### src/rtl/ram_arbiter_pkg.sv
// ram_arbiter_pkg: FSM state encodings and port identifiers shared by the arbiter files.
package ram_arbiter_pkg;
  typedef enum logic [1:0] {
    ST_IDLE   = 2'd0,
    ST_ACCESS = 2'd1,
    ST_WAIT   = 2'd2,
    ST_ACK    = 2'd3
  } state_t;
  localparam logic PORT_A = 1'b0;
  localparam logic PORT_B = 1'b1;
endpackage

### src/rtl/rr_pick2.sv
// rr_pick2: two-way round-robin winner select; the pointer names the port favoured on a tie.
module rr_pick2
  import ram_arbiter_pkg::*;
(
  input  logic i_a_req,
  input  logic i_b_req,
  input  logic i_ptr,
  output logic o_grant_valid,
  output logic o_grant_port
);
  assign o_grant_valid = i_a_req | i_b_req;
  assign o_grant_port  = (i_a_req & i_b_req) ? i_ptr : (i_b_req ? PORT_B : PORT_A);
endmodule

### src/rtl/ram_arbiter.sv
// ram_arbiter: round-robin two-port sequencer in front of a single-port RAM with
// registered read; every output comes straight from a register.
module ram_arbiter
  import ram_arbiter_pkg::*;
#(
  parameter int DATA_WIDTH   = 32,
  parameter int ADDR_WIDTH   = 16,
  parameter int READ_LATENCY = 1
) (
  input  logic                  Clock,
  input  logic                  Reset,
  input  logic                  A_Req,
  input  logic                  A_Write,
  input  logic [ADDR_WIDTH-1:0] A_Address,
  input  logic [DATA_WIDTH-1:0] A_Write_Data,
  output logic                  A_Ack,
  output logic [DATA_WIDTH-1:0] A_Read_Data,
  input  logic                  B_Req,
  input  logic                  B_Write,
  input  logic [ADDR_WIDTH-1:0] B_Address,
  input  logic [DATA_WIDTH-1:0] B_Write_Data,
  output logic                  B_Ack,
  output logic [DATA_WIDTH-1:0] B_Read_Data,
  output logic [ADDR_WIDTH-1:0] Mem_Address,
  output logic [DATA_WIDTH-1:0] Mem_Write_Data,
  output logic                  Mem_Write,
  input  logic [DATA_WIDTH-1:0] Mem_Read_Data,
  output logic                  Busy
);
  localparam int CW = (READ_LATENCY > 1) ? $clog2(READ_LATENCY) : 1;

  state_t r_state, w_state;
  logic r_ptr, w_ptr, r_port, w_port, r_op, w_op, r_mwr, w_mwr;
  logic r_a_ack, r_b_ack, r_busy, w_gv, w_gp;
  logic [CW-1:0] r_cnt, w_cnt;
  logic [ADDR_WIDTH-1:0] r_addr, w_addr;
  logic [DATA_WIDTH-1:0] r_wdata, w_wdata, r_a_rd, w_a_rd, r_b_rd, w_b_rd;

  rr_pick2 u_pick (
    .i_a_req      (A_Req),
    .i_b_req      (B_Req),
    .i_ptr        (r_ptr),
    .o_grant_valid(w_gv),
    .o_grant_port (w_gp)
  );

  always_comb begin
    w_state = r_state;
    w_ptr   = r_ptr;
    w_port  = r_port;
    w_op    = r_op;
    w_cnt   = r_cnt;
    w_addr  = r_addr;
    w_wdata = r_wdata;
    w_mwr   = 1'b0;
    w_a_rd  = r_a_rd;
    w_b_rd  = r_b_rd;
    case (r_state)
      ST_IDLE: if (w_gv) begin
        w_state = ST_ACCESS;
        w_port  = w_gp;
        w_ptr   = ~w_gp;
        w_op    = w_gp ? B_Write : A_Write;
        w_addr  = w_gp ? B_Address : A_Address;
        w_wdata = w_gp ? B_Write_Data : A_Write_Data;
        w_mwr   = w_op;
      end
      ST_ACCESS: begin
        w_state = r_op ? ST_ACK : ST_WAIT;
        w_cnt   = CW'(READ_LATENCY - 1);
      end
      ST_WAIT: if (r_cnt == '0) begin
        w_state = ST_ACK;
        w_a_rd  = (r_port == PORT_A) ? Mem_Read_Data : r_a_rd;
        w_b_rd  = (r_port == PORT_B) ? Mem_Read_Data : r_b_rd;
      end else begin
        w_cnt = r_cnt - CW'(1);
      end
      ST_ACK: w_state = ST_IDLE;
    endcase
  end

  // Ack and Busy are registered from the next state so they line up with the state itself.
  always_ff @(posedge Clock) begin
    if (!Reset) begin
      r_state <= ST_IDLE;
      r_ptr   <= PORT_A;
      r_port  <= PORT_A;
      r_op    <= 1'b0;
      r_cnt   <= '0;
      r_addr  <= '0;
      r_wdata <= '0;
      r_mwr   <= 1'b0;
      r_a_rd  <= '0;
      r_b_rd  <= '0;
      r_a_ack <= 1'b0;
      r_b_ack <= 1'b0;
      r_busy  <= 1'b0;
    end else begin
      r_state <= w_state;
      r_ptr   <= w_ptr;
      r_port  <= w_port;
      r_op    <= w_op;
      r_cnt   <= w_cnt;
      r_addr  <= w_addr;
      r_wdata <= w_wdata;
      r_mwr   <= w_mwr;
      r_a_rd  <= w_a_rd;
      r_b_rd  <= w_b_rd;
      r_a_ack <= (w_state == ST_ACK) && (w_port == PORT_A);
      r_b_ack <= (w_state == ST_ACK) && (w_port == PORT_B);
      r_busy  <= (w_state != ST_IDLE);
    end
  end

  assign A_Ack          = r_a_ack;
  assign B_Ack          = r_b_ack;
  assign A_Read_Data    = r_a_rd;
  assign B_Read_Data    = r_b_rd;
  assign Mem_Address    = r_addr;
  assign Mem_Write_Data = r_wdata;
  assign Mem_Write      = r_mwr;
  assign Busy           = r_busy;
endmodule

### config.mk
export PLATFORM = asap7
export DESIGN_NAME = ram_arbiter
export DESIGN_NICKNAME = d
export VERILOG_FILES = /design/src/rtl/ram_arbiter_pkg.sv /design/src/rtl/rr_pick2.sv /design/src/rtl/ram_arbiter.sv
export SDC_FILE = /design/constraint.sdc
export NUM_CORES = 1
export LEC_CHECK = 0
export BUFFER_PORTS_ARGS = -buffer_cell BUFx4_ASAP7_75t_R
export CAP_MARGIN = 20
export CORE_MARGIN = 1
export CORE_UTILIZATION = 45
export CORNER = BC
export DETAILED_ROUTE_END_ITERATION = 6
export PLACE_DENSITY = 0.74
export SLEW_MARGIN = 20
export SYNTH_ARGS = -nofsm -noshare
export SYNTH_HDL_FRONTEND = slang
export SYNTH_SLANG_ARGS = --single-unit
### constraint.sdc
# times in ps, capacitances in fF
create_clock -name Clock -period 220 [get_ports Clock]
set_input_delay 0 -clock Clock [delete_from_list [all_inputs] [get_ports Clock]]
set_output_delay 0 -clock Clock [all_outputs]
set_load 2 [all_outputs]
* After elaboration in Yosys (flattened, before gate mapping)
Cells that the tools add are included.
Storage, ports and cells: register bits 122, bits in latches 0, bits in writable memories 0, ROM bits 0, bits of input ports 134, word-level logic and storage cells 46, memories kept 0
Operators by class: $add $sub $neg 1, multipliers 0, div/mod/pow operators 0, $lt $le $gt $ge 0, equality and inequality tests 4, shift operators 0, mux-type cells 13, bitwise logic cells 6, reductions and logical operators 9
Operator list (number):
- $mux 32 | 1
- $mux 16 | 1
- $reduce_and 3->1 | 3
- $pmux 2 s4 | 1
- $mux 1 | 7
- $eq 2x2->1 const B | 3
- $mux 2 | 2
- $not 1->1 | 4
- $reduce_bool 2->1 | 2
- $eq 2x1->1 const B | 1
- $logic_and 1x1->1 | 2
- $logic_not 2->1 | 1
- $pmux 1 s2 | 1
- $reduce_and 2->1 | 1
- $and 1x1->1 | 1
- $or 1x1->1 | 1
- $sub 1x1->1 const B | 1

* Depth between registers and ports, before layout
Gate-level depths: netlist of run 1.
depth after elaboration 6, mapped depth 6

* Hierarchy
A second synthesis of run 1 with hierarchy kept.
Unflattened totals: cells, all modules 652, area, all modules 81.371 um^2
By module, submodules not included:
- ram_arbiter | instances 1, cells each 649, area each 81.109 um^2
- rr_pick2 | instances 1, cells each 3, area each 0.262 um^2

* Worst setup path after synthesis of run 1
OpenSTA, ideal clock, no wires.
path kind register to register, start point reg r_ptr, end point reg r_addr[12] (netlist: Mem_Address[12]), setup time 15.0 ps, arrival time 153.6 ps, slack 51.3 ps, cell stages (with the launch flop) 7, path buffers 3, cells stage by stage DFFHQNx1 > AND2x2 > BUFx3 > BUFx3 > BUFx3 > OAI21x1 > OA21x2
Between the ends: cells in the longest elaborated chain, start to end 2
Ends and longest elaborated chain:
- from (decl) | RTL line ram_arbiter.sv:33 | logic r_ptr, w_ptr, r_port, w_port, r_op, w_op, r_mwr, w_mwr;
- from (signal assigned) | RTL line ram_arbiter.sv:101 | r_ptr <= w_ptr;
- $mux 1 | RTL line rr_pick2.sv:12 | assign o_grant_port = (i_a_req & i_b_req) ? i_ptr : (i_b_req ? PORT_B : PORT_A);
- $mux 16 | RTL line ram_arbiter.sv:64 | w_addr = w_gp ? B_Address : A_Address;
- to (signal assigned) | RTL line ram_arbiter.sv:105 | r_addr <= w_addr;
- to (decl) | RTL line ram_arbiter.sv:36 | logic [ADDR_WIDTH-1:0] r_addr, w_addr;
No other way between the ends. A chain may end at the register's enable or synchronous reset.

* Final worst setup path of run 1
start point reg r_ptr, end point reg r_wdata[12] (netlist: Mem_Write_Data[12])
Between the ends: cells in the longest elaborated chain, start to end 2
Ends and longest elaborated chain:
- $mux 1 | RTL line rr_pick2.sv:12
- $mux 32 | RTL line ram_arbiter.sv:65 | w_wdata = w_gp ? B_Write_Data : A_Write_Data;
- to (signal assigned) | RTL line ram_arbiter.sv:106 | r_wdata <= w_wdata;
- to (decl) | RTL line ram_arbiter.sv:37 | logic [DATA_WIDTH-1:0] r_wdata, w_wdata, r_a_rd, w_a_rd, r_b_rd, w_b_rd;
No other way between the ends.

==> impl_results.md, run 1 <==
* Clk pwr share at 0.277
* Die X-Extent at between 15 and 20 um
* Syn Nets at 848
* PnR worst setup slack at 4.04 ps
* Commonest cells after routing, fill and taps aside: BUFx2 (390), BUFx4 (250), OA21x2 (148)
* Power Density at 27,700 nW/um^2
* Drt total wl at 2740 um
* Clock buffer depth at 2
* Nets at 1,454
* Clk_skew at 4.00 ps
* Switching portion of total power at 0.306
* Net switching power at 1.25 mW
* Max Freq at around 4.6 GHz
* Register area share after synthesis at 0.397
* Hold buffers post-CTS at 210
* Final ANT Viol Nets at 0
* RSZ-0062 raised after global routing: no
* Placed Area at 113 sq um
* Syn avg cell area at about 0.12 sq um
* Post-synthesis register bit count at 121
* HPWL after DPL at 1530 um
* PortBufs at 249
* I/O pin count at 250
* H-tree level count at 4
* Most common library cell in the layout ignoring fill and taps: BUFx2
* Critical path endpoint category: flip-flop
* HP Class: input pin to flip-flop
* Layout area overhead at 66.3%
* GRT Util Overall at 0.112
* Final core occ at 0.768
* DRC at 0
* Tot Pwr at 4.09 mW
* Worst Tran Pin Value at 126 ps
* Tmin final at 216 ps
* Die ar. at 258 sq um
* Pre-antenna DRT Iters at 4
* Synth Warn # at 1
* Final setup vio count at 0
* Starting Density at 0.462
* Int Pwr at around 2.8 mW
* Slowest stage delay, CP at 46 ps
* Root buffer cell: BUFx4
* Final Cycle Share at 0.982
* Max Slew Vio Count at 0
* Crit Path Max Fanout at 45
* Top cell by count, worst path: BUFx2
* Startpoint Class: flip-flop
* Distinct cells, synth at 24
* Clock buffer count from CTS at 17
* Row count at 51
* MaxCap Viol Count at 0
* CTS Sinks at 121
* Gate Count Post-Synth at 714
* Final hold violations at 0
* # Post-CTS Setup Buffers at 0
* Setup_tns at 0 ps
* Via count at between 9,000 and 10,000
* Setup WS pre-CTS at between 40 and 50 ps
* Worst EP arrival at between 200 and 300 ps
* Final Wtd Congestion at 0.556
* Clock Latency Late Sink at roughly 63 ps
* Syn Std Cell Area at 88.9 sq um
* # resized after CTS at 0
* Status: finished clean
* Worst rel slew slack at 0.607
* Critical Setup Path Class: flip-flop to flip-flop
* Power share of the combinational group at 0.429
* Clk slew on worst S/H paths at 11 ps
* Final instance area at 148 sq um
* Iteration-0 DRC Markers at 135
* Worst vdd ir at 0.00947 V
* Vias in the first global route at just under 8,000
* Share of power burned in registers at 0.294
* Die height at 16.1 um
* CTS tree: done
* Vias/cell at 6.49
* Global-route wire length before repair at about 3800 um
* CP max-delay cell: DFFHQNx1
* Largest net degree at the start of global routing at 66
* Pleak at 96.7 nW
* Core Region at 193 sq um
* # diodes at 0
* Hold slack at 1.08 ps
* Worst Path Required at 274 ps
* Avg WL per Cell at 1.91 um
* Layout cell share with drive strength beyond 1 at 0.687
* GR Overflow Total at 0
* Post-Layout Cell Count at around 1,400
* Crit-path cells: AND2x2, BUFx6f, OA21x2, BUFx2, OA21x2, BUFx2, BUFx2
* Placed Cells at just over 1,000
synth_stat cells:
master    number  area [sq um]
XOR2x2         1         0.160
INVx2          1        0.0583
AOI21x1        1         0.117
AO21x1         1        0.0875
OA31x2         1         0.219
INVx1        121          5.29
OR4x1         64          6.53
NOR2x1         1        0.0875
DFFHQNx1     121          35.3
OAI21x1       49          5.72
AND3x1         4         0.350
AOI211x1       1         0.175
NAND2x1       51          4.46
BUFx2         49          3.57
BUFx3         11         0.962
AO32x1         1         0.117
OR3x1          1        0.0875
OA211x2       67          7.81
NAND3x1        1         0.160
AND2x2         5         0.437
BUFx5          1         0.117
OA21x2       148          15.1
BUFx12f        1         0.262
BUFx6f        12          1.75
power groups by stage:
stage	Combinational (mW)	Clock [mW]	Sequential, mW
finish	1.76	1.13	1.20
global route	1.82	1.17	1.21
CTS	1.64	1.14	1.20
detailed placement	1.47	0	1.23
global placement	1.46	0	1.23
floorplan	1.10	0	1.22
critical path: cells and delay by family (launching register included):
kind | cells | cell delay, ps
buffers and inverters | 4 | 60
AOI/OAI and AO/OA | 2 | 49
DFF | 1 | 46
and+or+nand+nor | 1 | 25
cells by family after synthesis:
family,share of synthesized area
compound gates,0.330
flops,0.397
xor+xnor,0.00180
buf+inv,0.135
simple gates,0.136
state kept, by name, summed over array words and instances, names as in the netlist, 2 cells and up:
register,count
Mem_Address,16
Mem_Write_Data,32
r_state,2
B_Read_Data,32
A_Read_Data,32
layout make-up:
| class | count | area (sq um) |
|---|---|---|
| Timing Repair Buffer | 661 | 56.2 |
| Fill cell | 851 | 44.7 |
| Multi-Input combinational cell | 397 | 41.6 |
| Sequential cell | 121 | 35.3 |
| Clock buffer | 24 | 5.50 |
| Inverter | 122 | 5.35 |
| Tap cell | 102 | 2.97 |
| Clock inverter | 8 | 0.962 |
routing by layer:
layer	wire length, um	GRT usage	up-vias
M1	-	-	3643
M2	912	0.237	4742
M3	1340	0.215	781
M4	373	0.0599	144
M5	109	0.0359	0
M6	0	0	0
M7	0	0	-
worst paths after layout:
kind                startpoint                 end  slack (ps)  cells past startpoint
max                      r_ptr  Mem_Write_Data[12]           4                      7
min          Mem_Read_Data[25]     A_Read_Data[25]           1                      5
max reg2reg              r_ptr  Mem_Write_Data[12]           4                      7
min reg2reg               r_op               A_Ack          44                      2
(Power assumes the default switching activity.)
==> run 2: changes to the inputs <==
--- a/config.mk
+++ b/config.mk
@@ -5,13 +5,14 @@
 export SDC_FILE = /design/constraint.sdc
 export NUM_CORES = 1
 export LEC_CHECK = 0
+export ABC_AREA = 1
 export BUFFER_PORTS_ARGS = -buffer_cell BUFx4_ASAP7_75t_R
 export CAP_MARGIN = 20
 export CORE_MARGIN = 1
 export CORE_UTILIZATION = 45
 export CORNER = BC
 export DETAILED_ROUTE_END_ITERATION = 6
-export PLACE_DENSITY = 0.74
+export PLACE_DENSITY = 0.75
 export SLEW_MARGIN = 20
 export SYNTH_ARGS = -nofsm -noshare
 export SYNTH_HDL_FRONTEND = slang
==> constraint.sdc (replaced) <==
# times in ps, capacitances in fF
create_clock -name Clock -period 180 [get_ports Clock]
set_input_delay 0 -clock Clock [delete_from_list [all_inputs] [get_ports Clock]]
set_output_delay 0 -clock Clock [all_outputs]
set_load 2 [all_outputs]
==> run 2 against run 1 <==
Against the previous run: the run now ends with negative hold slack, negative setup slack unresolved; non-clock buffer count up 136; via count up 6.4%; sequential power up 18%; synthesized cell count up 14%; worst setup slack worse by 5.7 ps; first-iteration DRC count down 12%.
==> impl_results.md, run 2 <==
* Post-Layout Cell Count at 1,694 (+18%)
* Worst reg2reg endpoint: Mem_Write_Data[12]
* Row count at 54 (+5.9%)
* Drt total wl at 3080 um (+12%)
* GRT Util Overall at 0.108 (-0.00346)
* R2R depth at 7 (unchanged)
* CTS tree: done
* Vias in the first global route at 8,349 (+6.2%)
* Post-synthesis register bit count at 121 (unchanged)
* Reg2reg setup slack at -2 ps (-6 ps)
* # diodes at 0 (unchanged)
* Int Pwr at 3.02 mW (+6.4%)
* Final hold violations at 35 (+35)
* Worst rel slew slack at 0.702 (+0.0955)
* Syn avg cell area at 0.120 sq um (-3.7%)
* Count leader, synth: INVx1
* Die ar. at 280 sq um (+8.6%)
* Startpoint Class: flip-flop
* Status: finished with violations
* Hold slack at -6.34 ps (-7.42 ps)
* Main flop type after synthesis: DFFHQNx1
* Most common library cell in the layout ignoring fill and taps: BUFx2
* Asr flop ratio synth at 0 (unchanged)
* Placed Cells at 1,141 (+13%)
* Hold Crit Depth at 6 (+1)
* Global-route wire length before repair at 3960 um (+4.5%)
* Syn Nets at 948 (+12%)
* Worst EP arrival at 237 ps (-33 ps)
* Clk slew on worst S/H paths at 13 ps (about the same)
* Routing usage on M2 at 0.217 (-0.0201)
* Avg WL per Cell at 1.82 um (-4.9%)
* Max Freq at 5.50 GHz (+19%)
* Root buffer cell: BUFx4
* Fillers at 836 (-1.8%)
* Die X-Extent at 16.7 um (+4.2%)
* Final ANT Viol Nets at 0 (unchanged)
* Post-synth top cells: INVx1 (170), DFFHQNx1 (121), NOR2x1 (120), OAI21x1 (116), AND2x2 (65)
* Failing checks: negative hold slack, negative setup slack
* Commonest cells after routing, fill and taps aside: BUFx2 (519), BUFx4 (250), INVx1 (170)
* Final setup vio count at 4 (+4)
* M3 GRT Util at 0.219 (+0.00397)
* Worst r2r src: r_state[0]
* Nets at 1,707 (+17%)
* MaxCap Viol Count at 0 (unchanged)
* Power Density at 27,300 nW/um^2 (-1.2%)
* Worst Tran Pin Value at 95.3 ps (-30.6 ps)
* Vias/cell at 5.85 (-9.8%)
* Final Cycle Share at 1.01 (+0.0278)
* Syn Std Cell Area at 97.6 sq um (+9.8%)
* Iteration-0 DRC Markers at 119 (-12%)
* Largest net degree at the start of global routing at 51 (-23%)
* Area leader, netlist: DFFHQNx1
* Synth Warn # at 1 (unchanged)
* HP Class: input pin to flip-flop
* GR Overflow Total at 0 (unchanged)
* Tot Pwr at 4.60 mW (+12%)
* Crit Path Max Fanout at 39 (-13%)
* DRC at 0 (unchanged)
* Largest cells by area after synthesis: DFFHQNx1 (36%), OAI21x1 (14%), NOR2x1 (11%), AOI211x1 (9.0%), INVx1 (7.6%)
* Core Region at 214 sq um (+11%)
* Max Slew Vio Count at 0 (unchanged)
* Post-synth top area share at 0.361 (-0.0354)
* PnR worst setup slack at -1.70 ps (-5.74 ps)
* Register area share after synthesis at 0.361 (-0.0354)
* Power share of the combinational group at 0.433 (+0.004)
* HPWL after DPL at 1600 um (+4.0%)
* Final Wtd Congestion at 0.532 (-4.2%)
* M4 Use GR at 0.0615 (+0.00153)
* CTS Sinks at 121 (unchanged)
* Share of power burned in registers at 0.306 (+0.012)
* Net switching power at 1.57 mW (+26%)
* Pre-antenna DRT Iters at 4 (unchanged)
* Clk_skew at 2.79 ps (-1.21 ps)
* Tmin final at 182 ps (-34.3 ps)
* Starting Density at 0.456 (-0.00578)
* Switching portion of total power at 0.342 (+0.0366)
* Clk pwr share at 0.261 (-0.016)
* Layout area overhead at 72.2%
* Layout cell share with drive strength beyond 1 at 0.572 (-0.115)
* H-tree level count at 4 (unchanged)
* Critical path endpoint category: flip-flop
* Clock buffer depth at 2 (unchanged)
* Gate Count Post-Synth at 814 (+14%)
* Via count at 9,909 (+6.4%)
* Critical Setup Path Class: flip-flop to flip-flop
* Clock Latency Late Sink at 60 ps (-3 ps)
* I/O pin count at 250 (unchanged)
* Distinct cells, synth at 17 (-29%)
* Worst Path Required at 235 ps (-39 ps)
* Hold Crit Start: A_Address[5]
* GRT busiest layer: M3
* Clock buffer count from CTS at 17 (unchanged)
* Worst vdd ir at 0.0101 V (+6.1%)
* Die height at 16.7 um (+4.2%)
* WHS Endpoint: Mem_Address[5]
* Pleak at 102 nW (+5.3%)
* PortBufs at 249 (unchanged)
-- run 2: critical path, cell delays in order, from the launching register on --
cell and delay [ps]:
DFFHQNx1 40, BUFx3 18, NAND2x2 14, NOR2x2 15, BUFx6f 25, OAI21x1 21, AOI21x1 8, BUFx2 14
-- run 2: worst max path at each step --
stage	startpoint	to	cells after the start
final	r_state[0]	Mem_Write_Data[12]	7
after global routing	r_state[0]	Mem_Write_Data[7]	7
after CTS	r_state[1]	A_Read_Data[17]	8
after detailed placement	r_state[0]	Mem_Write_Data[17]	6
after global placement	r_state[0]	Mem_Write_Data[17]	6
after floorplan	r_state[1]	Mem_Write_Data[10]	6
-- run 2: cell families after synthesis --
| group | after synthesis | share of synthesized area |
|---|---|---|
| AND/OR/NAND/NOR | 247 | 0.226 |
| flip-flops | 121 | 0.361 |
| AO/OA/AOI/OAI | 216 | 0.288 |
| buffers and inverters | 230 | 0.125 |
-- run 2: layout make-up --
cell class | instances | area, sq um | area share
Multi-Input combinational cell | 463 | 50.2 | 0.299
Timing Repair Buffer | 797 | 66.6 | 0.396
Inverter | 173 | 7.61 | 0.0453
Sequential cell | 121 | 35.3 | 0.210
Clock buffer | 21 | 4.27 | 0.0254
Tap cell | 108 | 3.15 | 0.0187
Clock inverter | 11 | 1.02 | 0.00607
-- run 2: power by group through the flow --
stage,registers [mW],clock network [mW],logic (mW)
after detailed placement,1.44,0,1.65
after global routing,1.41,1.24,2.06
after CTS,1.41,1.20,1.79
after global placement,1.44,0,1.64
final,1.41,1.20,1.99
after floorplan,1.43,0,1.15
-- run 2: per-stage QoR --
step                      TNS, ps   util  hold WS (ps)  area [sq um]  setup slack, ps
after floorplan                 0      -          2.72          97.6             19.3
after global placement          0  0.583          22.6           125             15.2
after detailed placement        0  0.583          22.8           125             13.2
after CTS                       0  0.688         -41.6           147             3.02
after global routing        -16.0  0.785         -7.71           168            -4.04
final                       -3.72  0.785         -6.34           168            -1.70
-- run 2: layer usage --
metal | share of wire | wire, um
M7 | 0 | 0
M2 | 0.33 | 1000
M3 | 0.52 | 1610
M6 | 0 | 0
M5 | 0.043 | 133
M4 | 0.11 | 325
-- run 2: repair_timing --
| action | in CTS | in global routing |
|---|---|---|
| gates resized for setup | 0 | 2 |
| setup endpoints to repair | 0 | 17 |
| endpoints found under the hold margin | 121 | 80 |
| hold buffers | 236 | 283 |
| setup buffers | 0 | 2 |
==> run 3: changes to the inputs <==
--- a/config.mk
+++ b/config.mk
@@ -12,7 +12,7 @@
 export CORE_UTILIZATION = 45
 export CORNER = BC
 export DETAILED_ROUTE_END_ITERATION = 6
-export PLACE_DENSITY = 0.75
+export PLACE_DENSITY_LB_ADDON = 0.1
 export SLEW_MARGIN = 20
 export SYNTH_ARGS = -nofsm -noshare
 export SYNTH_HDL_FRONTEND = slang
==> run 3 against run 2 <==
Against the previous run: the run ends with negative hold slack unresolved; design area increased by 1.1%; total power is 2.8% higher; fmax up 2.1%; worst setup slack gained 3.7 ps; sequential power about the same; critical path depth fell by 1; combinational power barely moved; clock skew rose by 0.99 ps; die area stayed put; critical path type unchanged.
==> impl_results.md, run 3 (synthesis results as in run 2) <==
* Clock Latency Late Sink at 61 ps (about the same)
* Drt total wl at 2870 um (-6.6%)
* Max Freq at 5.62 GHz (+2.1%)
* Tot Pwr at 4.72 mW (+2.8%)
* Worst vdd ir at 0.0104 V (+3.0%)
* Die X-Extent at 16.7 um (unchanged)
* RSZ-0062 raised after global routing: yes
* Area of the multi-input gates at 50.2 sq um (unchanged)
* Hold slack at -5.41 ps (+0.928 ps)
* Layout area overhead at 74.0%
* Crit Path Max Fanout at 22 (-44%)
* Setup_tns at 0 ps (+3.72 ps)
* Fillers at 905 (+8.3%)
* MaxCap Viol Count at 0 (unchanged)
* Final hold violations at 15 (-57%)
* M4 Use GR at 0.0540 (-0.00751)
* Row count at 54 (unchanged)
* Clk slew on worst S/H paths at 12 ps (about the same)
* Worst rel slew slack at 0.747 (+0.0448)
* Startpoint Class: flip-flop
* Clock buffer count from CTS at 17 (unchanged)
* Tmin final at 178 ps (-3.70 ps)
* Max Slew Vio Count at 0 (unchanged)
* Final Wtd Congestion at 0.535 (+0.62%)
* DRC at 0 (unchanged)
* Clk_skew at 3.78 ps (+0.988 ps)
* Largest net degree at the start of global routing at 51 (unchanged)
* Worst Tran Pin Value at 81.0 ps (-14.3 ps)
* Failing checks: negative hold slack
* HPWL after DPL at 1610 um (+1.1%)
* Die height at 16.7 um (unchanged)
* Die ar. at 280 sq um (unchanged)
* M3 GRT Util at 0.204 (-0.0149)
* # diodes at 0 (unchanged)
* Slowest stage delay, CP at 51 ps (+11 ps)
* Final Cycle Share at 0.989 (-0.0206)
* H-tree level count at 4 (unchanged)
* Placed Area at 125 sq um (+0.44%)
* CP max-delay cell: DFFHQNx1
* HP Class: input pin to flip-flop
* Vias in the first global route at 8,229 (-1.4%)
* Final setup vio count at 0 (-4)
* Most common library cell in the layout ignoring fill and taps: BUFx2
* GR Overflow Total at 0 (unchanged)
* Register area at 35.3 sq um (unchanged)
* PortBufs at 249 (unchanged)
* CTS Sinks at 121 (unchanged)
* CTS tree: done
* Pre-antenna DRT Iters at 4 (unchanged)
* Root buffer cell: BUFx4
* Starting Density at 0.456 (unchanged)
* Instance count on the critical path at 6 (-1)
* Global-route wire length before repair at 3800 um (-4.0%)
* Pleak at 103 nW (+1.5%)
* Routing usage on M2 at 0.214 (-0.00299)
* Layout cell share with drive strength beyond 1 at 0.573 (+0.00135)
* Worst Path Buf+Inv at 2 (-1)
* Iteration-0 DRC Markers at 119 (unchanged)
* Power Density at 27,800 nW/um^2 (+1.7%)
* Avg WL per Cell at 1.69 um (-6.9%)
* Core Region at 214 sq um (unchanged)
* Hold Crit Depth at 6 (unchanged)
* Nets at 1,712 (+0.29%)
* GRT busiest layer: M2
* GRT Util Overall at 0.104 (-0.00404)
* Vias/cell at 5.68 (-3.0%)
* Critical Setup Path Class: flip-flop to flip-flop
* Final ANT Viol Nets at 0 (unchanged)
* Worst EP arrival at 226 ps (-11 ps)
* Worst Path Required at 228 ps (-7 ps)
* Status: finished with violations
* Delay-heaviest family, CP: simple AND/OR/NAND/NOR gates
* Via count at 9,643 (-2.7%)
* Final instance area at 170 sq um (+1.1%)
* Clock buffer depth at 2 (unchanged)
* Crit-path cells: NAND2x2, NOR2x2, INVx2, BUFx6f, NOR2x1, AOI21x1
* I/O pin count at 250 (unchanged)
* R2R depth at 6 (-1)
* Commonest cells after routing, fill and taps aside: BUFx2 (516), BUFx4 (250), INVx1 (170)
* Critical path endpoint category: flip-flop
==> run 3: cell count changes in the layout (fill, tap and decap cells not counted) <==
cell,delta
BUFx6f,+4
BUFx4f,-2
INVx3,-3
BUFx12,+3
BUFx3,+4
BUFx2,-3
INVx6,-1
CKINVDCx5p33,+1
BUFx24,+1
BUFx8,+1
==> run 3: report_power, final <==
part	total (mW)	switching, mW	internal [mW]	leakage, nW
Sequential	1.41	0.0768	1.33	19.7
Clock	1.34	0.484	0.860	5.71
Combinational	1.97	0.984	0.988	77.9
Total	4.72	1.54	3.18	103
==> run 3: per-layer routing <==
metal | vias up | wire [um]
M4 | 172 | 269
M1 | 4017 | -
M5 | 2 | 137
M2 | 4934 | 991
M3 | 518 | 1470
M6 | 0 | 3
M7 | - | 0
==> run 3: worst register-to-register path, stage by stage, from the launching register on <==
cell and delay, ps:
DFFHQNx1 51, NAND2x2 26, NOR2x2 15, INVx2 10, BUFx6f 21, NOR2x1 29
AOI21x1 14
==> run 3: layout make-up <==
class / instances / share of cell area
multi-input combinational: 463 / 0.296
clock inverter: 8 / 0.00592
inverter: 173 / 0.0448
clock buffer: 24 / 0.0309
sequential: 121 / 0.208
timing repair buffer: 802 / 0.397
tap: 108 / 0.0185
==> run 3: worst paths after layout <==
kind / start / end / slack, ps
worst min register to register: Mem_Address[14] / Mem_Address[14] / 46
worst min-delay path: A_Address[15] / Mem_Address[15] / -5
worst max register to register: r_state[1] / Mem_Write_Data[15] / 2
worst max-delay path: r_state[1] / Mem_Write_Data[15] / 2
==> run 3: repair_timing <==
item                                    4_1_cts  5_1_grt
endpoints found under the hold margin       121       76
resized for setup                             0        8
hold buffers                                236      284
setup buffers                                 0        3
endpoints found under the setup margin        0       10
==> run 3: stage by stage <==
step | std cells | setup WS [ps] | util
2_1_floorplan | 814 | 19.3 | -
3_3_place_gp | 1144 | 5.18 | 0.585
3_5_place_dp | 1144 | 4.05 | 0.585
4_1_cts | 1412 | 2.93 | 0.695
5_1_grt | 1699 | 0.752 | 0.794
6_report | 1699 | 2.00 | 0.794
